This design was run with modified .lib files in place of the original ASAP7 PDK's. Gate delays, capacitances and power were changed (see the excerpt below), so these are not the results of the original ASAP7. The PDK's .lef, .gds and wire RC files are unchanged.

<file path="src/rtl/dsa_arb_pkg.sv">
// Shared types and helpers for the pixel-memory arbiter.
package dsa_arb_pkg;

  typedef enum logic [0:0] {
    ST_IDLE   = 1'b0,
    ST_LOCKED = 1'b1
  } state_t;

  localparam int REQ_HOST  = 0;
  localparam int REQ_FETCH = 1;
  localparam int REQ_WB    = 2;

  // Width of a requester id; never below one bit
  function automatic int id_width(input int n);
    return (n > 1) ? $clog2(n) : 1;
  endfunction

endpackage

</file>
<file path="src/rtl/dsa_rr_pick.sv">
// Combinational round-robin picker: first valid requester at or after ptr.
module dsa_rr_pick
  import dsa_arb_pkg::*;
#(
  parameter int NUM_REQ = 3,
  parameter int ID_W    = id_width(NUM_REQ)
) (
  input  logic [NUM_REQ-1:0] valid,
  input  logic [ID_W-1:0]    ptr,
  output logic [NUM_REQ-1:0] onehot,
  output logic [ID_W-1:0]    idx,
  output logic               any
);

  logic [ID_W-1:0] cand_s;
  logic            hit_s;

  // Scan upward from ptr with wrap; the first valid candidate wins
  always_comb begin
    onehot = '0;
    idx    = '0;
    any    = 1'b0;
    cand_s = '0;
    hit_s  = 1'b0;
    for (int k = 0; k < NUM_REQ; k++) begin
      cand_s         = ID_W'((int'(ptr) + k) % NUM_REQ);
      hit_s          = !any && valid[cand_s];
      onehot[cand_s] = onehot[cand_s] | hit_s;
      idx            = hit_s ? cand_s : idx;
      any            = any | hit_s;
    end
  end

endmodule

</file>
<file path="src/rtl/dsa_mem_arbiter.sv">
// Round-robin, burst-locking arbiter for the single-port pixel BRAM.
// Grants and memory strobes are combinational (zero-cycle arbitration);
// read responses return in order through an RD_LATENCY-deep tag pipe.
// Optional feature macro: DSA_ARB_STATS_EN adds saturating grant/stall counters.
module dsa_mem_arbiter
  import dsa_arb_pkg::*;
#(
  parameter int NUM_REQ    = 3,
  parameter int ADDR_W     = 18,
  parameter int DATA_W     = 32,
  parameter int RD_LATENCY = 1
) (
  input  logic                      clk,
  input  logic                      rst,
  input  logic [NUM_REQ-1:0]        req_valid,
  input  logic [NUM_REQ-1:0]        req_we,
  input  logic [NUM_REQ-1:0]        req_last,
  input  logic [NUM_REQ*ADDR_W-1:0] req_addr,
  input  logic [NUM_REQ*DATA_W-1:0] req_wdata,
  output logic [NUM_REQ-1:0]        req_gnt,
  output logic [NUM_REQ-1:0]        rsp_valid,
  output logic [DATA_W-1:0]         rsp_rdata,
  output logic                      mem_en,
  output logic                      mem_we,
  output logic [ADDR_W-1:0]         mem_addr,
  output logic [DATA_W-1:0]         mem_wdata,
  input  logic [DATA_W-1:0]         mem_rdata,
  output logic                      arb_busy,
  input  logic                      stat_clr,
  output logic [NUM_REQ*32-1:0]     stat_grants,
  output logic [NUM_REQ*32-1:0]     stat_stalls
);

  localparam int              ID_W    = id_width(NUM_REQ);
  localparam logic [ID_W-1:0] LAST_ID = ID_W'(NUM_REQ - 1);

  state_t                state_r;
  logic [ID_W-1:0]       owner_r;
  logic [ID_W-1:0]       rr_ptr_r;
  logic [NUM_REQ-1:0]    pick_onehot_s;
  logic [ID_W-1:0]       pick_idx_s;
  logic                  pick_any_s;
  logic [NUM_REQ-1:0]    gnt_s;
  logic [ID_W-1:0]       gnt_idx_s;
  logic                  beat_s;
  logic                  rd_push_s;
  logic [RD_LATENCY-1:0] tag_vld_r;
  logic [ID_W-1:0]       tag_id_r [RD_LATENCY];

  // Round-robin successor of a requester id
  function automatic logic [ID_W-1:0] next_id(input logic [ID_W-1:0] id);
    return (id == LAST_ID) ? '0 : id + ID_W'(1);
  endfunction

  dsa_rr_pick #(
    .NUM_REQ (NUM_REQ),
    .ID_W    (ID_W)
  ) u_pick (
    .valid  (req_valid),
    .ptr    (rr_ptr_r),
    .onehot (pick_onehot_s),
    .idx    (pick_idx_s),
    .any    (pick_any_s)
  );

  // Grant selection: free round-robin choice when idle, owner only while locked
  always_comb begin
    gnt_s     = '0;
    gnt_idx_s = pick_idx_s;
    beat_s    = 1'b0;
    case (state_r)
      ST_IDLE: begin
        gnt_s     = pick_onehot_s;
        gnt_idx_s = pick_idx_s;
        beat_s    = pick_any_s;
      end
      ST_LOCKED: begin
        gnt_s[owner_r] = req_valid[owner_r];
        gnt_idx_s      = owner_r;
        beat_s         = req_valid[owner_r];
      end
      default: begin
        gnt_s     = '0;
        gnt_idx_s = pick_idx_s;
        beat_s    = 1'b0;
      end
    endcase
  end

  assign rd_push_s = beat_s & ~req_we[gnt_idx_s];

  // Put the granted beat straight onto the memory port in the same cycle
  always_comb begin
    req_gnt = gnt_s;
    mem_en  = beat_s;
    if (beat_s) begin
      mem_we    = req_we[gnt_idx_s];
      mem_addr  = req_addr[int'(gnt_idx_s)*ADDR_W +: ADDR_W];
      mem_wdata = req_wdata[int'(gnt_idx_s)*DATA_W +: DATA_W];
    end else begin
      mem_we    = 1'b0;
      mem_addr  = '0;
      mem_wdata = '0;
    end
  end

  // Burst lock and round-robin pointer; the pointer moves past whoever ends a burst
  always_ff @(posedge clk or posedge rst) begin
    if (rst) begin
      state_r  <= ST_IDLE;
      owner_r  <= '0;
      rr_ptr_r <= '0;
    end else begin
      case (state_r)
        ST_IDLE: begin
          if (beat_s) begin
            if (req_last[gnt_idx_s]) begin
              rr_ptr_r <= next_id(gnt_idx_s);
            end else begin
              state_r <= ST_LOCKED;
              owner_r <= gnt_idx_s;
            end
          end
        end
        ST_LOCKED: begin
          if (beat_s && req_last[owner_r]) begin
            state_r  <= ST_IDLE;
            rr_ptr_r <= next_id(owner_r);
          end
        end
        default: begin
          state_r <= ST_IDLE;
        end
      endcase
    end
  end

  // Read tag pipe: carries the issuing id alongside the BRAM read latency
  always_ff @(posedge clk or posedge rst) begin
    if (rst) begin
      tag_vld_r <= '0;
      for (int i = 0; i < RD_LATENCY; i++) tag_id_r[i] <= '0;
    end else begin
      tag_vld_r[0] <= rd_push_s;
      tag_id_r[0]  <= gnt_idx_s;
      for (int i = 1; i < RD_LATENCY; i++) begin
        tag_vld_r[i] <= tag_vld_r[i-1];
        tag_id_r[i]  <= tag_id_r[i-1];
      end
    end
  end

  // Route returning read data to the requester named by the oldest tag
  always_comb begin
    rsp_valid = '0;
    if (tag_vld_r[RD_LATENCY-1]) begin
      rsp_valid[tag_id_r[RD_LATENCY-1]] = 1'b1;
      rsp_rdata = mem_rdata;
    end else begin
      rsp_rdata = '0;
    end
  end

  assign arb_busy = (state_r == ST_LOCKED) | (|tag_vld_r);

`ifdef DSA_ARB_STATS_EN
  logic [31:0] grant_cnt_r [NUM_REQ];
  logic [31:0] stall_cnt_r [NUM_REQ];

  // Saturating increment
  function automatic logic [31:0] sat_inc(input logic [31:0] v, input logic en);
    return (en && (v != 32'hFFFF_FFFF)) ? v + 32'd1 : v;
  endfunction

  // Per-requester beat and stall counters
  always_ff @(posedge clk or posedge rst) begin
    if (rst) begin
      for (int i = 0; i < NUM_REQ; i++) begin
        grant_cnt_r[i] <= 32'd0;
        stall_cnt_r[i] <= 32'd0;
      end
    end else if (stat_clr) begin
      for (int i = 0; i < NUM_REQ; i++) begin
        grant_cnt_r[i] <= 32'd0;
        stall_cnt_r[i] <= 32'd0;
      end
    end else begin
      for (int i = 0; i < NUM_REQ; i++) begin
        grant_cnt_r[i] <= sat_inc(grant_cnt_r[i], gnt_s[i]);
        stall_cnt_r[i] <= sat_inc(stall_cnt_r[i], req_valid[i] & ~gnt_s[i]);
      end
    end
  end

  // Flatten the counters onto the packed stat ports
  always_comb begin
    stat_grants = '0;
    stat_stalls = '0;
    for (int i = 0; i < NUM_REQ; i++) begin
      stat_grants[i*32 +: 32] = grant_cnt_r[i];
      stat_stalls[i*32 +: 32] = stall_cnt_r[i];
    end
  end
`else
  logic unused_stat_clr_s;
  assign unused_stat_clr_s = stat_clr;
  assign stat_grants       = '0;
  assign stat_stalls       = '0;
`endif

endmodule
</file>
<file path="config.mk">
export PLATFORM = asap7
export DESIGN_NAME = dsa_mem_arbiter
export DESIGN_NICKNAME = d
export VERILOG_FILES = /design/src/rtl/dsa_arb_pkg.sv /design/src/rtl/dsa_rr_pick.sv /design/src/rtl/dsa_mem_arbiter.sv
export SDC_FILE = /design/constraint.sdc
export NUM_CORES = 1
export LEC_CHECK = 0
export BC_NLDM_LIB_FILES = /design/modified/asap7sc7p5t_AO_RVT_FF_nldm_211120.lib /design/modified/asap7sc7p5t_INVBUF_RVT_FF_nldm_220122.lib /design/modified/asap7sc7p5t_OA_RVT_FF_nldm_211120.lib /design/modified/asap7sc7p5t_SIMPLE_RVT_FF_nldm_211120.lib /design/modified/asap7sc7p5t_SEQ_RVT_FF_nldm_220123.lib
export BUFFER_PORTS_ARGS = -buffer_cell BUFx2_ASAP7_75t_R
export CAP_MARGIN = 20
export CORE_AREA = 1 1 15.4 15.6
export CORNER = BC
export CTS_CLUSTER_DIAMETER = 10
export DETAILED_ROUTE_END_ITERATION = 7
export DIE_AREA = 0 0 16.4 16.6
export PLACE_DENSITY = 0.58
export SYNTH_ARGS = -nofsm -noshare
export SYNTH_HDL_FRONTEND = slang
export SYNTH_SLANG_ARGS = --single-unit
</file>
<file path="constraint.sdc">
# times in ps, capacitances in fF
create_clock -name clk -period 330 [get_ports clk]
set_clock_uncertainty 5 [all_clocks]
set_input_delay 33 -clock clk [delete_from_list [all_inputs] [get_ports clk]]
set_output_delay 33 -clock clk [all_outputs]
set_load 3 [all_outputs]
</file>
<file path="asap7_excerpts/config.mk">
# Some lines of asap7/config.mk
# A value set with ?= is a default, which the design's own settings replace.
export DONT_USE_CELLS          = *x1p*_ASAP7* *xp*_ASAP7*
export DONT_USE_CELLS          += SDF* ICG*
export IO_PLACER_H             ?= M4
export IO_PLACER_V             ?= M5
export MIN_ROUTING_LAYER       ?= M2
export MIN_CLK_ROUTING_LAYER   ?= M4
export MAX_ROUTING_LAYER       ?= M7
</file>
<file path="asap7_excerpts/tech.lef">
# Some lines of asap7/lef/asap7_tech_1x_201209.lef
LAYER M2
  TYPE ROUTING ;
  DIRECTION HORIZONTAL ;
  WIDTH 0.018 ;
  PITCH 0.045 0.036 ;
END M2
LAYER M3
  TYPE ROUTING ;
  DIRECTION VERTICAL ;
  PITCH 0.036 ;
  WIDTH 0.018 ;
END M3
LAYER M4
  TYPE ROUTING ;
  DIRECTION HORIZONTAL ;
  PITCH 0.048 ;
  WIDTH 0.024 ;
END M4
LAYER M5
  TYPE ROUTING ;
  DIRECTION VERTICAL ;
  PITCH 0.048 ;
  WIDTH 0.024 ;
END M5
LAYER M6
  TYPE ROUTING ;
  DIRECTION HORIZONTAL ;
  PITCH 0.064 ;
  WIDTH 0.032 ;
END M6
LAYER M7
  TYPE ROUTING ;
  DIRECTION VERTICAL ;
  PITCH 0.064 ;
  WIDTH 0.032 ;
  TYPE ROUTING ;
  DIRECTION VERTICAL ;
END M7
# Some lines of asap7/lef/asap7sc7p5t_28_R_1x_220121a.lef
SITE asap7sc7p5t
  CLASS CORE ;
  SIZE 0.054 BY 0.270 ;
END asap7sc7p5t
</file>
<file path="asap7_excerpts/setRC.tcl">
# Some lines of asap7/setRC.tcl
# kohm/um and fF/um, for estimates until the routed wires are extracted.
set_layer_rc -layer M2 -resistance 4.62311E-02 -capacitance 1.84542E-01
set_layer_rc -layer M3 -resistance 3.63251E-02 -capacitance 1.53955E-01
set_layer_rc -layer M4 -resistance 2.03083E-02 -capacitance 1.89434E-01
set_layer_rc -layer M5 -resistance 1.93005E-02 -capacitance 1.71593E-01
set_layer_rc -layer M6 -resistance 1.18619E-02 -capacitance 1.76146E-01
set_layer_rc -layer M7 -resistance 1.25311E-02 -capacitance 1.47030E-01
set_wire_rc -signal -resistance 3.23151E-02 -capacitance 1.73323E-01
set_wire_rc -clock -resistance 5.13971E-02 -capacitance 1.44549E-01
</file>
<file path="asap7_excerpts/modified/cells.lib">
/* modified .lib: these are not the original PDK's values */
/* An excerpt, not the whole library; the values are the modified ones that the flow read. Cells:
   for some kinds of gate, the type with the most instances after synthesis of run 1. Some cells of
   the worst setup path after layout of run 1 are included. Delay tables are given for some arcs of
   that path, cut to the rows and columns near its slews and loads. Where several tables fit an
   arc's edges, the slowest sets its delay; tables that set no delay on this path are left out.
   Further tables are examples, with their first few index points only. Units and nominal
   conditions, the same in each file, are given once. Other cells, attributes and tables are
   omitted. */
/* /design/modified/asap7sc7p5t_AO_RVT_FF_nldm_211120.lib (modified) */
library (asap7sc7p5t_AO_RVT_FF_nldm_211120) {
  delay_model : table_lookup;
  capacitive_load_unit (1,ff);
  leakage_power_unit : "1pW";
  time_unit : "1ps";
  voltage_unit : "1V";
  nom_voltage : 0.77;
  lu_table_template (delay_template_7x7_x1) {
    variable_1 : input_net_transition;
    variable_2 : total_output_net_capacitance;
  }
  power_lut_template (power_template_7x7_x1) {
    variable_1 : input_transition_time;
    variable_2 : total_output_net_capacitance;
  }
  cell (AO21x1_ASAP7_75t_R) {
    area : 0.08748;
    leakage_power () {
      value : 33.6262;
    }
    pin (Y) {
      direction : output;
      function : "(A1 * A2) + (B)";
      internal_power () {
        related_pin : "B";
        when : "(!A1 * !A2)";
        rise_power (power_template_7x7_x1) {
          index_1 ("5, 10, 20");
          index_2 ("0.72, 1.44");
          values ( \
            "0.0784747, 0.0821665", \
            "0.0747067, 0.0777445", \
            "0.0725004, 0.0752541" \
          );
        }
      }
    }
    pin (A1) {
      direction : input;
      capacitance : 0.483606;
    }
    pin (A2) {
      direction : input;
      capacitance : 0.494655;
    }
    pin (B) {
      direction : input;
      capacitance : 0.494881;
    }
  }
  cell (AO22x1_ASAP7_75t_R) {
    area : 0.13122;
    pin (Y) {
      direction : output;
      function : "(A1 * A2) + (B1 * B2)";
      timing () {
        related_pin : "B1";
        timing_sense : positive_unate;
        timing_type : combinational;
        when : "(!A1 * A2 * B2)";
        cell_fall (delay_template_7x7_x1) {
          index_1 ("5, 10");
          index_2 ("0.72, 1.44, 2.88");
          values ( \
            "13.4271, 15.2036, 18.1963", \
            "14.4775, 16.2504, 19.2532" \
          );
        }
      }
    }
    pin (A1) {
      direction : input;
      capacitance : 0.323794;
    }
    pin (A2) {
      direction : input;
      capacitance : 0.351853;
    }
    pin (B1) {
      direction : input;
      capacitance : 0.342799;
    }
    pin (B2) {
      direction : input;
      capacitance : 0.363581;
    }
  }
  cell (AO22x2_ASAP7_75t_R) {
    area : 0.1458;
    pin (Y) {
      direction : output;
      function : "(A1 * A2) + (B1 * B2)";
      timing () {
        related_pin : "A2";
        timing_sense : positive_unate;
        timing_type : combinational;
        when : "(A1 * !B1 * B2)";
        cell_rise (delay_template_7x7_x1) {
          index_1 ("5, 10");
          index_2 ("11.52, 23.04");
          values ( \
            "24.0014, 35.5564", \
            "25.067, 36.6211" \
          );
        }
      }
    }
    pin (A1) {
      direction : input;
      capacitance : 0.446709;
    }
    pin (A2) {
      direction : input;
      capacitance : 0.485506;
    }
    pin (B1) {
      direction : input;
      capacitance : 0.475317;
    }
    pin (B2) {
      direction : input;
      capacitance : 0.506037;
    }
  }
}
/* /design/modified/asap7sc7p5t_INVBUF_RVT_FF_nldm_220122.lib (modified) */
library (asap7sc7p5t_INVBUF_RVT_FF_nldm_211120) {
  lu_table_template (delay_template_7x7_x1) {
    variable_1 : input_net_transition;
    variable_2 : total_output_net_capacitance;
  }
  power_lut_template (power_template_7x7_x1) {
    variable_1 : input_transition_time;
    variable_2 : total_output_net_capacitance;
  }
  cell (BUFx2_ASAP7_75t_R) {
    area : 0.0729;
    leakage_power () {
      value : 33.0519;
    }
    pin (Y) {
      direction : output;
      function : "A";
      timing () {
        related_pin : "A";
        timing_sense : positive_unate;
        timing_type : combinational;
        cell_fall (delay_template_7x7_x1) {
          index_1 ("5, 10");
          index_2 ("2.88, 5.76");
          values ( \
            "13.4207, 16.7021", \
            "14.8308, 18.0869" \
          );
        }
      }
      internal_power () {
        related_pin : "A";
        rise_power (power_template_7x7_x1) {
          index_1 ("5, 10");
          index_2 ("1.44, 2.88");
          values ( \
            "0.16898, 0.176692", \
            "0.163922, 0.170637" \
          );
        }
      }
    }
    pin (A) {
      direction : input;
      capacitance : 0.663598;
    }
  }
  cell (INVx1_ASAP7_75t_R) {
    area : 0.04374;
    leakage_power () {
      value : 13.0465;
    }
    pin (Y) {
      direction : output;
      function : "!A";
    }
    pin (A) {
      direction : input;
      capacitance : 0.74525;
    }
  }
  cell (INVx3_ASAP7_75t_R) {
    area : 0.0729;
    pin (Y) {
      direction : output;
      function : "!A";
      timing () {
        related_pin : "A";
        timing_sense : negative_unate;
        timing_type : combinational;
        cell_fall (delay_template_7x7_x1) {
          index_1 ("20, 40, 80");
          index_2 ("23.04, 46.08");
          values ( \
            "16.4173, 27.7878", \
            "20.5957, 31.8393", \
            "26.8279, 40.2086" \
          );
        }
      }
    }
    pin (A) {
      direction : input;
      capacitance : 2.1358;
    }
  }
}
/* /design/modified/asap7sc7p5t_OA_RVT_FF_nldm_211120.lib (modified) */
library (asap7sc7p5t_OA_RVT_FF_nldm_211120) {
  lu_table_template (delay_template_7x7_x1) {
    variable_1 : input_net_transition;
    variable_2 : total_output_net_capacitance;
  }
  cell (OAI21x1_ASAP7_75t_R) {
    area : 0.11664;
    leakage_power () {
      value : 65.018;
    }
    pin (Y) {
      direction : output;
      function : "(!A1 * !A2) + (!B)";
      timing () {
        related_pin : "A1";
        timing_sense : negative_unate;
        timing_type : combinational;
        cell_rise (delay_template_7x7_x1) {
          index_1 ("5, 10, 20");
          index_2 ("0.72, 1.44, 2.88");
          values ( \
            "4.34574, 5.43782, 7.55079", \
            "5.20383, 6.27878, 8.39821", \
            "6.63588, 7.96547, 10.2358" \
          );
        }
      }
    }
    pin (A1) {
      direction : input;
      capacitance : 1.01615;
    }
    pin (A2) {
      direction : input;
      capacitance : 0.884714;
    }
    pin (B) {
      direction : input;
      capacitance : 1.13069;
    }
  }
}
/* /design/modified/asap7sc7p5t_SIMPLE_RVT_FF_nldm_211120.lib (modified) */
library (asap7sc7p5t_SIMPLE_RVT_FF_nldm_250407) {
  lu_table_template (delay_template_7x7) {
    variable_1 : input_net_transition;
    variable_2 : total_output_net_capacitance;
  }
  power_lut_template (power_template_7x7) {
    variable_1 : input_transition_time;
    variable_2 : total_output_net_capacitance;
  }
  cell (AND2x2_ASAP7_75t_R) {
    area : 0.08748;
    cell_leakage_power : 56.6615;
    leakage_power () {
      value : 56.6615;
    }
    pin (Y) {
      direction : output;
      function : "(A * B)";
      timing () {
        related_pin : "B";
        timing_sense : positive_unate;
        timing_type : combinational;
        cell_fall (delay_template_7x7) {
          index_1 ("10, 20, 40, 80, 160");
          index_2 ("1.44, 2.88");
          values ( \
            "9.3429, 10.6889", \
            "11.2618, 12.5986", \
            "14.1478, 15.5692", \
            "18.228, 19.7597", \
            "24.0809, 25.8037" \
          );
        }
      }
      internal_power () {
        related_pin : "B";
        rise_power (power_template_7x7) {
          index_1 ("5, 10");
          index_2 ("1.44, 2.88, 5.76");
          values ( \
            "0.398457, 0.411763, 0.42457", \
            "0.392432, 0.404063, 0.418166" \
          );
        }
      }
    }
    pin (A) {
      direction : input;
      capacitance : 0.52594;
    }
    pin (B) {
      direction : input;
      capacitance : 0.53662;
    }
  }
  cell (NAND2x1_ASAP7_75t_R) {
    area : 0.08748;
    cell_leakage_power : 50.3857;
    leakage_power () {
      value : 50.3857;
    }
    pin (Y) {
      direction : output;
      function : "(!A) + (!B)";
      timing () {
        related_pin : "A";
        timing_sense : negative_unate;
        timing_type : combinational;
        cell_rise (delay_template_7x7) {
          index_1 ("5, 10");
          index_2 ("0.72, 1.44");
          values ( \
            "5.11826, 6.43975", \
            "6.20003, 7.52941" \
          );
        }
      }
    }
    pin (A) {
      direction : input;
      capacitance : 0.960292;
    }
    pin (B) {
      direction : input;
      capacitance : 0.961689;
    }
  }
  cell (NOR2x1_ASAP7_75t_R) {
    area : 0.08748;
    cell_leakage_power : 18.8079;
    leakage_power () {
      value : 18.8079;
    }
    pin (Y) {
      direction : output;
      function : "(!A * !B)";
      timing () {
        related_pin : "A";
        timing_sense : negative_unate;
        timing_type : combinational;
        cell_rise (delay_template_7x7) {
          index_1 ("5, 10, 20");
          index_2 ("0.72, 1.44, 2.88");
          values ( \
            "5.14832, 6.5817, 9.3852", \
            "6.07307, 7.5522, 10.3697", \
            "7.26445, 9.02797, 12.1587" \
          );
        }
      }
    }
    pin (A) {
      direction : input;
      capacitance : 1.27464;
    }
    pin (B) {
      direction : input;
      capacitance : 1.2919;
    }
  }
  cell (OR2x2_ASAP7_75t_R) {
    area : 0.08748;
    cell_leakage_power : 60.8754;
    leakage_power () {
      value : 60.8754;
    }
    pin (Y) {
      direction : output;
      function : "(A) + (B)";
      timing () {
        related_pin : "B";
        timing_sense : positive_unate;
        timing_type : combinational;
        cell_rise (delay_template_7x7) {
          index_1 ("20, 40, 80");
          index_2 ("1.44, 2.88");
          values ( \
            "11.4044, 12.9038", \
            "13.8772, 15.4172", \
            "17.1329, 18.7457" \
          );
        }
      }
    }
    pin (A) {
      direction : input;
      capacitance : 0.602825;
    }
    pin (B) {
      direction : input;
      capacitance : 0.600644;
    }
  }
  cell (TIEHIx1_ASAP7_75t_R) {
    area : 0.04374;
    cell_leakage_power : 0.44972;
    leakage_power () {
      value : 0.44972;
    }
    pin (H) {
      direction : output;
      function : "1";
    }
  }
}
/* /design/modified/asap7sc7p5t_SEQ_RVT_FF_nldm_220123.lib (modified) */
library (asap7sc7p5t_SEQ_RVT_FF_nldm_220123) {
  lu_table_template (delay_template_7x7) {
    variable_1 : input_net_transition;
    variable_2 : total_output_net_capacitance;
  }
  cell (DFFASRHQNx1_ASAP7_75t_R) {
    area : 0.37908;
    leakage_power () {
      value : 80.0818;
    }
    pin (QN) {
      direction : output;
      function : "IQN";
      timing () {
        related_pin : "CLK";
        timing_sense : non_unate;
        timing_type : rising_edge;
        cell_rise (delay_template_7x7) {
          index_1 ("5, 10, 20");
          index_2 ("5.76, 11.52");
          values ( \
            "43.1072, 55.7837", \
            "44.2822, 56.9872", \
            "46.3695, 59.0697" \
          );
        }
      }
    }
    pin (CLK) {
      direction : input;
      capacitance : 0.553467;
    }
    pin (D) {
      direction : input;
      capacitance : 0.685772;
    }
    pin (RESETN) {
      direction : input;
      capacitance : 0.8832;
    }
    pin (SETN) {
      direction : input;
      capacitance : 1.28091;
    }
    ff (IQN,IQNN) {
      clear : "!SETN";
      clocked_on : "CLK";
      next_state : "!D";
      preset : "!RESETN";
    }
  }
}
</file>
The following results are with the modified .lib, not the original.
# [Yosys cells after proc, flatten, opt, wreduce, memory -nomap -nowiden]
# Index checks and enable logic that the tools add are counted.
[totals] register_bits=8 wordCells=108 in_bits=194
[op_classes] n_lt_le_gt_ge=11 n_mux=53 reduce_logical=12 n_div=3 add_sub_neg=4 bitwise_logic=12 eq_ne=5 multipliers=1 shifts=2
[ops] op="variable part select 96 x 8 -> 32 bit" count=1
[ops] op="remainder unit 32 x 3 -> 32 bit, second input constant" count=2
[ops] op="2-to-1 mux 32 bit" count=2
[ops] op="variable part select 54 x 8 -> 18 bit" count=1
[ops] op="remainder unit 3 x 3 -> 32 bit, second input constant" count=1
[ops] op="binary-select mux 1 bit (select 2 bit)" count=10
[ops] op="2-to-1 mux 1 bit" count=19
[ops] op="less-than comparator 2 x 3 -> 1 bit, second input constant" count=6
[ops] op="2-to-1 mux 18 bit" count=1
[ops] op="2-to-1 mux 2 bit" count=8
[ops] op="demux 1 bit (select 2 bit)" count=5
[ops] op="greater-or-equal comparator 2 x 1 -> 1 bit, second input constant" count=5
[ops] op="logical AND 1 bit" count=8
[ops] op="case mux 2 bit (2 select lines)" count=2
[ops] op="AND 3 bit" count=2
[ops] op="bitwise mux 3 bit" count=2
[ops] op="multiplier 2 x 4 -> 6 bit, second input constant" count=1
[ops] op="OR 1 bit" count=6
[ops] op="case mux 3 bit (2 select lines)" count=1
[ops] op="AND reduction 3 bit" count=2
[ops] op="adder 2 x 1 -> 2 bit, second input constant" count=2
[ops] op="equality test 2 bit, second input constant" count=2
[ops] op="!= test 2 bit, second input constant" count=2
[ops] op="case mux 1 bit (2 select lines)" count=2
[ops] op="other kinds (7)" count=10

# [Longest topological paths before layout]
# Gate-level depths: netlist of run 1.
[logic_depth] word_depth=15 ltp_mapped=10

# [Cells and area by module]
# From an unflattened synthesis of run 1, not the netlist that was laid out.
[hier_totals] hier_cells=552 hier_area_um2=49.849
[by_module_without_submodules] mod="dsa_mem_arbiter" n_inst=1 cells_each=537 area_per_inst_um2=48.449
[by_module_without_submodules] mod="dsa_rr_pick" n_inst=1 cells_each=15 area_per_inst_um2=1.400

# [Worst setup path after synthesis of run 1]
# OpenSTA, ideal clock, no wires.
[synth_timing] path_type="register to output" from="reg state_r" to="out mem_addr[0]" stages_incl_launch_ff=10 arrival_ps=143.3 t_required_ps=292.0 slack_ps=148.7 n_path_buf=3 cell_sequence="DFFASRHQNx1 > BUFx6f > OR2x2 > AND2x2 > AO22x2 > BUFx6f > BUFx3 > AO21x1 > AO22x1 > AND2x2"
[synth_between] elab_chain_cells=5
[synth_rtl] item="start, declared" line_no="dsa_mem_arbiter.sv:37" rtl="state_t state_r;"
[synth_rtl] item="start signal, assigned" line_no="dsa_mem_arbiter.sv:110" rtl="state_r <= ST_IDLE;"
[synth_rtl] item="start signal, assigned" line_no="dsa_mem_arbiter.sv:120" rtl="state_r <= ST_LOCKED;"
[synth_rtl] item="start signal, assigned" line_no="dsa_mem_arbiter.sv:127" rtl="state_r <= ST_IDLE;"
[synth_rtl] item="inverter 1 bit (no line)"
[synth_rtl] item="case mux 2 bit (2 select lines)" line_no="dsa_mem_arbiter.sv:71" rtl="case (state_r)"
[synth_rtl] item="multiplier 2 x 4 -> 6 bit" line_no="dsa_mem_arbiter.sv:98" rtl="mem_addr = req_addr[int'(gnt_idx_s)*ADDR_W +: ADDR_W];"
[synth_rtl] item="variable part select 54 x 8 -> 18 bit" line_no="dsa_mem_arbiter.sv:98"
[synth_rtl] item="2-to-1 mux 18 bit *" line_no="dsa_mem_arbiter.sv:96" rtl="if (beat_s) begin"
[synth_rtl] item="end, declared" line_no="dsa_mem_arbiter.sv:25" rtl="output logic [ADDR_W-1:0] mem_addr,"
# Every way passes the cells marked *; elsewhere a longest branch is shown, timed or not.

# [Worst setup path in the final report of run 1]
[layout_timing] from="reg state_r" to="out mem_we"
[layout_between] elab_chain_cells=5
[layout_rtl] item="inverter 1 bit (no line)"
[layout_rtl] item="case mux 2 bit (2 select lines)" line_no="dsa_mem_arbiter.sv:71"
[layout_rtl] item="binary-select mux 1 bit (select 2 bit)" line_no="dsa_mem_arbiter.sv:97" rtl="mem_we = req_we[gnt_idx_s];"
[layout_rtl] item="2-to-1 mux 1 bit (not written as such)" line_no="dsa_mem_arbiter.sv:97"
[layout_rtl] item="2-to-1 mux 1 bit *" line_no="dsa_mem_arbiter.sv:96"
[layout_rtl] item="end, declared" line_no="dsa_mem_arbiter.sv:24" rtl="output logic mem_we,"
# Every way passes the cells marked *; elsewhere a longest branch is shown, timed or not. The select of a mux whose other input is x is not followed.

# [Use of the excerpt's cells after synthesis of run 1]
[synth_cell_usage] cell_type="BUFx2" count=215 total_area_um2=15.674
[synth_cell_usage] cell_type="AND2x2" count=140 total_area_um2=12.247
[synth_cell_usage] cell_type="AO21x1" count=59 total_area_um2=5.161
[synth_cell_usage] cell_type="AO22x1" count=51 total_area_um2=6.692
[synth_cell_usage] cell_type="INVx1" count=15 total_area_um2=0.656
[synth_cell_usage] cell_type="DFFASRHQNx1" count=8 total_area_um2=3.033
[synth_cell_usage] cell_type="NAND2x1" count=6 total_area_um2=0.525
[synth_cell_usage] cell_type="NOR2x1" count=4 total_area_um2=0.350
[synth_cell_usage] cell_type="OAI21x1" count=3 total_area_um2=0.350
[synth_cell_usage] cell_type="OR2x2" count=2 total_area_um2=0.175
[synth_cell_usage] cell_type="AO22x2" count=1 total_area_um2=0.146
[synth_cell_usage] cell_type="INVx3" count=1 total_area_um2=0.073
[synth_cell_usage] cell_type="TIEHIx1" count=1 total_area_um2=0.044
[synth_cell_usage] cell_type="other types (13)" count=39 total_area_um2=4.126
[synth_cell_usage] cell_type="total" count=545 total_area_um2=49.251

# [Cell delays on the worst setup path of the routed design of run 1]
# With extracted wires. A load is pins plus wire; the timer also models wire resistance, so a delay can differ from the table's value at that load.
[layout_launch] path_type="register to output" launch_clk_at_ps=29.7
[layout_path_arcs] cell_type="DFFASRHQNx1" pins="CLK -> QN" edges="rise -> rise" wire_delay_in_ps=0.0 input_transition_ps=8.7 fanout=10 load_cap_fF=9.56 cell_delay_ps=51.6
[layout_path_arcs] cell_type="OR2x2" pins="B -> Y" edges="rise -> rise" wire_delay_in_ps=1.4 input_transition_ps=53.3 fanout=3 load_cap_fF=1.90 cell_delay_ps=15.4
[layout_path_arcs] cell_type="AND2x2" pins="B -> Y" edges="rise -> rise" wire_delay_in_ps=0.1 input_transition_ps=6.7 fanout=2 load_cap_fF=1.43 cell_delay_ps=9.0
[layout_path_arcs] cell_type="AO22x2" pins="A2 -> Y" edges="rise -> rise" wire_delay_in_ps=0.1 input_transition_ps=5.3 fanout=17 load_cap_fF=15.79 cell_delay_ps=26.8
[layout_path_arcs] cell_type="INVx3" pins="A -> Y" edges="rise -> fall" wire_delay_in_ps=2.3 input_transition_ps=41.5 fanout=53 load_cap_fF=39.08 cell_delay_ps=15.7
[layout_path_arcs] cell_type="AND2x2" pins="B -> Y" edges="fall -> fall" wire_delay_in_ps=31.5 input_transition_ps=106.7 fanout=1 load_cap_fF=0.57 cell_delay_ps=19.2
[layout_path_arcs] cell_type="AO21x1" pins="B -> Y" edges="fall -> fall" wire_delay_in_ps=0.0 input_transition_ps=5.1 fanout=1 load_cap_fF=0.45 cell_delay_ps=10.6
[layout_path_arcs] cell_type="AO22x1" pins="B1 -> Y" edges="fall -> fall" wire_delay_in_ps=0.0 input_transition_ps=5.4 fanout=2 load_cap_fF=1.95 cell_delay_ps=16.3
[layout_path_arcs] cell_type="AND2x2" pins="B -> Y" edges="fall -> fall" wire_delay_in_ps=0.1 input_transition_ps=11.7 fanout=1 load_cap_fF=0.79 cell_delay_ps=9.0
[layout_path_arcs] cell_type="BUFx2" pins="A -> Y" edges="fall -> fall" wire_delay_in_ps=0.1 input_transition_ps=4.6 fanout=1 load_cap_fF=3.45 cell_delay_ps=13.7
[layout_path_end] arrival_ps=253.2 t_required_ps=292.0 slack_ps=38.8

The following results are with the modified .lib, not the original.
==> qor.csv, run 1 <==
metric,value,unit
kind of critical path,reg2out,
Adder-Cell Fraction of Synth Area,0,
Netlist cell types,26,
Yosys warnings,1,
Die Wd,16.4,µm
vias per inst,5.42,
Max transition margin,0.642,
crit-path max FO,53,
Clock transition at path regs,9,ps
Post-Synthesis Cells,545,
average wire per standard cell,1.92,µm
XOR/XNOR Fraction of Synth Area,0,
First-pass DRT Iterations,3,
"Hold Vio Cnt, Final",0,
CTS Hold Buffers Added,0,
die area,272,µm²
Initial Utilization,0.240,
worst hold slack,5.16,ps
Detailed Route Iter0 Violations,78,
Post-Route WL,1750,µm
CP Capture Type,output port,
core area,206,µm²
RSZ-0062 raised after global routing,no,
Final Instance Area,65.3,µm²
CP bufs+invs,2,
filler cell count,1065,
Layout area overhead,32.6,%
IO Port Bufs,283,
Setup Buffers After CTS,0,
Critical R2R Launch,state_r,
VDD IR max,1.49,mV
Clock Tree Root,BUFx4,
CP Data Required Time,292,ps
TNS Setup,0,ps
Worst Max-Slew Pin Slew,115,ps
sequential share of the synthesized area,0.0616,
Max clock buf depth,2,
share of cells above drive strength 1,0.547,
Clock Latency Late Sink,30,ps
largest family of logic cells by synthesized area,buffers and inverters,
Syn Area/Cell,0.0904,µm²
Final Max Slew Viols,0,
RR Endpoint,tag_vld_r,
# clock sinks,8,
H-tree Lvls,1,
antenna violation net count after detailed routing,0,
GRT overflow,0,
nets,1001,
"Setup violations, final",0,
Post-Syn Area,49.3,µm²
DIE HEIGHT,16.6,µm
Worst R2R Path Depth,8,
Remaining DRCs,0,
GP Congestion,0.570,
"Top cell by count, worst path",AND2x2,
vias in the first global route,4833,
Total GRT Usage,0.0717,
TritonCTS clock tree,built,
r2r setup slk,106,ps
first-pass GRT wire length,2540,µm
simple-gate share of the synthesized area,0.298,
vias,4937,
Finished Layout Cells,911,
Inst Count DP,908,
largest net degree at the start of global routing,56,
Critical Path Start,state_r,
"critical path, cell by cell",OR2x2 -> AND2x2 -> AO22x2 -> INVx3 -> AND2x2 -> AO21x1 -> AO22x1 -> AND2x2 -> BUFx2,
M3 routed WL,688,µm
status,"complete, no violations",
area of the multi-input gates,28.5,µm²
Row Count,53,
Yosys reg bits,8,
maxcap violations,0,
placed inst area,65.0,µm²
DP HPWL,1500,µm
ant diodes,0,
Critical Path Start Type,flip-flop,
I/O Pins,477,
Critical Path Max Stage Delay,52,ps
Final period util,0.883,
post-CTS sizing,0,
worst min-delay path class,in2async,
M4 wire len,357,µm
CP max stage cell,DFFASRHQNx1,
Post-Route Utilization,0.318,
FMAX,3.43,GHz
"Top FF cell, synth",DFFASRHQNx1,
Num CTS Buffers,3,
PwrDens,2590,nW/µm²
FF+latch area,3.03,µm²
cell family with most CP delay,compound AO/OA/AOI/OAI gates,
ys async rst share,1.00,
M2 wire length,529,µm
Compound-Gate Fraction of Synth Area,0.281,
Final min period,291,ps
P_leak,18.6,nW
WP data arrival,253,ps
cells by family (layout without fill, tap and decap cells):
kind of cell | after synthesis | after routing
AOI/OAI and AO/OA | 126 | 126
buffers and inverters | 243 | 305
DFF | 8 | 8
and+or+nand+nor | 166 | 166
other | 2 | 200
cell usage after synthesis (2+ instances only):
library cell  instances  share of area
BUFx2               215           0.32
AND2x2              140           0.25
AO21x1               59           0.10
AO22x1               51           0.14
INVx1                15          0.013
AND3x1               11          0.020
BUFx3                 9          0.016
DFFASRHQNx1           8          0.062
NAND2x1               6          0.011
NOR2x1                4         0.0071
AO21x2                3         0.0062
AO32x1                3         0.0071
BUFx6f                3         0.0089
OA21x2                3         0.0062
OAI21x1               3         0.0071
OR2x2                 2         0.0036
placed cells by master (no fill, tap or decap), drive strengths merged:
master | synthesis | final
AND4 | 1 | 1
DFFASRHQN | 8 | 8
BUF | 227 | 289
AOI221 | 1 | 1
AND2 | 141 | 141
AO21 | 62 | 62
NOR2 | 4 | 4
AO32 | 3 | 3
AND3 | 11 | 11
TIELO | 1 | 192
NAND3 | 1 | 1
OAI21 | 3 | 3
OA21 | 3 | 3
OR2 | 2 | 2
AOI211 | 1 | 1
INV | 16 | 16
NAND2 | 6 | 6
AO22 | 52 | 52
AOI22 | 1 | 1
TIEHI | 1 | 8
area by class of cell:
| class | instances | share of cell area |
|---|---|---|
| clock buffers | 3 | 0.00469 |
| inverters | 16 | 0.0112 |
| multi-input cells | 292 | 0.436 |
| flip-flops and latches | 8 | 0.0464 |
| well taps | 106 | 0.0473 |
| tie cells | 200 | 0.134 |
| repair buffers | 286 | 0.320 |
per-layer routing:
layer	up-vias	share of wire	track usage
M1	1912	-	-
M2	2172	0.30	0.138
M3	592	0.39	0.122
M4	261	0.20	0.0587
M5	0	0.10	0.0382
M6	0	0	0
M7	-	0	0
registers in the layout, summed over array words and instances, names as in the netlist:
name       flops
owner_r        2
rr_ptr_r       2
state_r        1
tag_id_r       2
tag_vld_r      1
how the worst max path moves through the flow:
stage / end / slack [ps] / cells past startpoint
final: mem_we / 39 / 9
after global routing: mem_we / 26 / 9
after CTS: mem_wdata[21] / 58 / 9
after detailed placement: mem_wdata[21] / 91 / 9
after global placement: mem_we / 91 / 8
after floorplan: mem_addr[0] / 149 / 9
power breakdown:
group          switching (mW)  leakage [nW]  internal, mW
clock network          0.0134        0.0868        0.0163
registers                   0         0.399        0.0233
logic                  0.0737          18.1        0.0425
through the flow:
step / power [mW] / setup WS (ps)
CTS: 0.167 / 58.4
global placement: 0.137 / 91.1
detailed placement: 0.137 / 90.8
finish: 0.169 / 38.8
global route: 0.177 / 25.7
floorplan: 0.137 / 149
No activity file was read; power rests on OpenSTA's default activity.
==> run 2, diff against run 1 <==
--- a/config.mk
+++ b/config.mk
@@ -14,6 +14,7 @@
 export DETAILED_ROUTE_END_ITERATION = 7
 export DIE_AREA = 0 0 16.4 16.6
 export PLACE_DENSITY = 0.58
+export RECOVER_POWER = 100
 export SYNTH_ARGS = -nofsm -noshare
 export SYNTH_HDL_FRONTEND = slang
 export SYNTH_SLANG_ARGS = --single-unit
The following results are with the modified .lib, not the original.
==> qor.csv, run 2 (same netlist as run 1, synthesis figures left out) <==
metric,value,unit,change
Clock transition at path regs,9,ps,about the same
area of the multi-input gates,28.5,µm²,about the same
GRT overflow,0,,unchanged
Total GRT Usage,0.0717,,unchanged
FF+latch area,3.03,µm²,unchanged
vias,4918,,was 4937
filler cell count,1066,,was 1065
P_leak,18.6,nW,about the same
FMAX,3.45,GHz,was 3.43 GHz
most frequent cells in the layout,"BUFx2 (285), TIELOx1 (192), AND2x2 (140), AO21x1 (60), AO22x1 (51)",,"was BUFx2 (283), TIELOx1 (192), AND2x2 (140), AO21x1 (59), AO22x1 (51)"
Worst Max-Slew Pin Slew,112,ps,was 115 ps
CTS Hold Buffers Added,0,,unchanged
Post-Route Utilization,0.317,,was 0.318
Logic pwr share,0.686,,was 0.687
CP Data Required Time,292,ps,about the same
"Hold Vio Cnt, Final",0,,unchanged
Remaining DRCs,0,,unchanged
Critical Path Start,state_r,,unchanged
first-pass GRT wire length,2540,µm,unchanged
Max transition margin,0.649,,was 0.642
"Top cell by count, worst path",AND2x2,,unchanged
Max clock buf depth,2,,unchanged
power share of the clock group,0.177,,was 0.175
Initial Utilization,0.240,,unchanged
Final WS setup,39.8,ps,was 38.8 ps
post-CTS sizing,0,,unchanged
I/O Pins,477,,unchanged
Critical R2R Launch,state_r,,unchanged
DP HPWL,1500,µm,unchanged
Num CTS Buffers,3,,unchanged
Critical Path Start Type,flip-flop,,unchanged
CP Capture Type,output port,,unchanged
GP Congestion,0.570,,unchanged
TNS Setup,0,ps,unchanged
Int Pwr,0.0820,mW,about the same
switching part of the total,0.516,,was 0.515
placed inst area,65.0,µm²,unchanged
Layout area overhead,32.5,%,was 32.6%
Post-Route WL,1750,µm,unchanged
worst hold slack,5.24,ps,was 5.16 ps
IO Port Bufs,283,,unchanged
status,"complete, no violations",,unchanged
Setup Buffers After CTS,0,,unchanged
registers with the most flip-flops,"owner_r: 2 flops, rr_ptr_r: 2 flops, tag_id_r: 2 flops",,unchanged
First-pass DRT Iterations,3,,unchanged
Clock Latency Late Sink,30,ps,about the same
Inst Count DP,908,,unchanged
nets,1001,,unchanged
VDD IR max,1.51,mV,was 1.49 mV
"critical path, cell by cell",OR2x2 -> AND2x2 -> AO22x2 -> INVx3 -> AND2x2 -> AO21x1 -> AO22x1 -> AND2x2 -> BUFx2,,unchanged
average wire per standard cell,1.92,µm,unchanged
cell family with most CP delay,compound AO/OA/AOI/OAI gates,,unchanged
Finished Layout Cells,911,,unchanged
CP max stage cell,DFFASRHQNx1,,unchanged
worst min-delay path class,in2async,,unchanged
Final Max Slew Viols,0,,unchanged
crit-path max FO,53,,unchanged
Final Instance Area,65.3,µm²,about the same
Total Power,0.169,mW,about the same
ant diodes,0,,unchanged
"Setup violations, final",0,,unchanged
Seq pwr share,0.137,,was 0.138
Clock Tree Root,BUFx4,,unchanged
Critical Path Max Stage Delay,51,ps,was 52 ps
die area,272,µm²,unchanged
Final period util,0.879,,was 0.883
kind of critical path,reg2out,,unchanged
RSZ-0062 raised after global routing,no,,unchanged
core area,206,µm²,unchanged
WP data arrival,252,ps,was 253 ps
Row Count,53,,unchanged
PwrDens,2600,nW/µm²,was 2590 nW/µm²
pre-CTS WS,90.8,ps,unchanged
antenna violation net count after detailed routing,0,,unchanged
CP bufs+invs,2,,unchanged
Detailed Route Iter0 Violations,79,,was 78
vias per inst,5.40,,was 5.42
share of cells above drive strength 1,0.545,,was 0.547
largest net degree at the start of global routing,56,,unchanged
Die Wd,16.4,µm,unchanged
TritonCTS clock tree,built,,unchanged
# clock sinks,8,,unchanged
vias in the first global route,4833,,unchanged
Net Sw Power,0.0874,mW,was 0.0870 mW
"commonest non-fill, non-tap cell in the layout",BUFx2,,unchanged
maxcap violations,0,,unchanged
Final min period,290,ps,was 291 ps
H-tree Lvls,1,,unchanged
DIE HEIGHT,16.6,µm,unchanged
## run 2: cell type report
| type | count | area share |
|---|---|---|
| tie cells | 200 | 0.134 |
| flip-flops and latches | 8 | 0.0465 |
| repair buffers | 286 | 0.320 |
| clock buffers | 3 | 0.00469 |
| inverters | 16 | 0.0112 |
| well taps | 106 | 0.0474 |
| multi-input cells | 292 | 0.437 |
## run 2: power by group through the flow
stage	combinational (mW)	sequential (mW)	clock, mW
floorplan	0.114	0.0237	0
global placement	0.113	0.0237	0
detailed placement	0.113	0.0237	0
CTS	0.113	0.0233	0.0300
global route	0.122	0.0233	0.0315
finish	0.116	0.0233	0.0299
## run 2: routing by layer
layer / vias to the layer above / routed length [µm] / track usage
M7: - / 0 / 0
M6: 0 / 0 / 0
M5: 2 / 174 / 0.0382
M4: 255 / 355 / 0.0587
M3: 587 / 689 / 0.122
M2: 2162 / 531 / 0.138
M1: 1912 / - / -
## run 2: path summary, 6_finish.rpt
check	to	slack, ps	cells past startpoint
setup / recovery	mem_we	40	9
hold / removal	state_r	5	2
setup reg to reg	tag_vld_r	107	8
hold reg to reg	owner_r[1]	37	2
max in group asynchronous	owner_r[0]	307	2
min in group clk	tag_vld_r	17	3
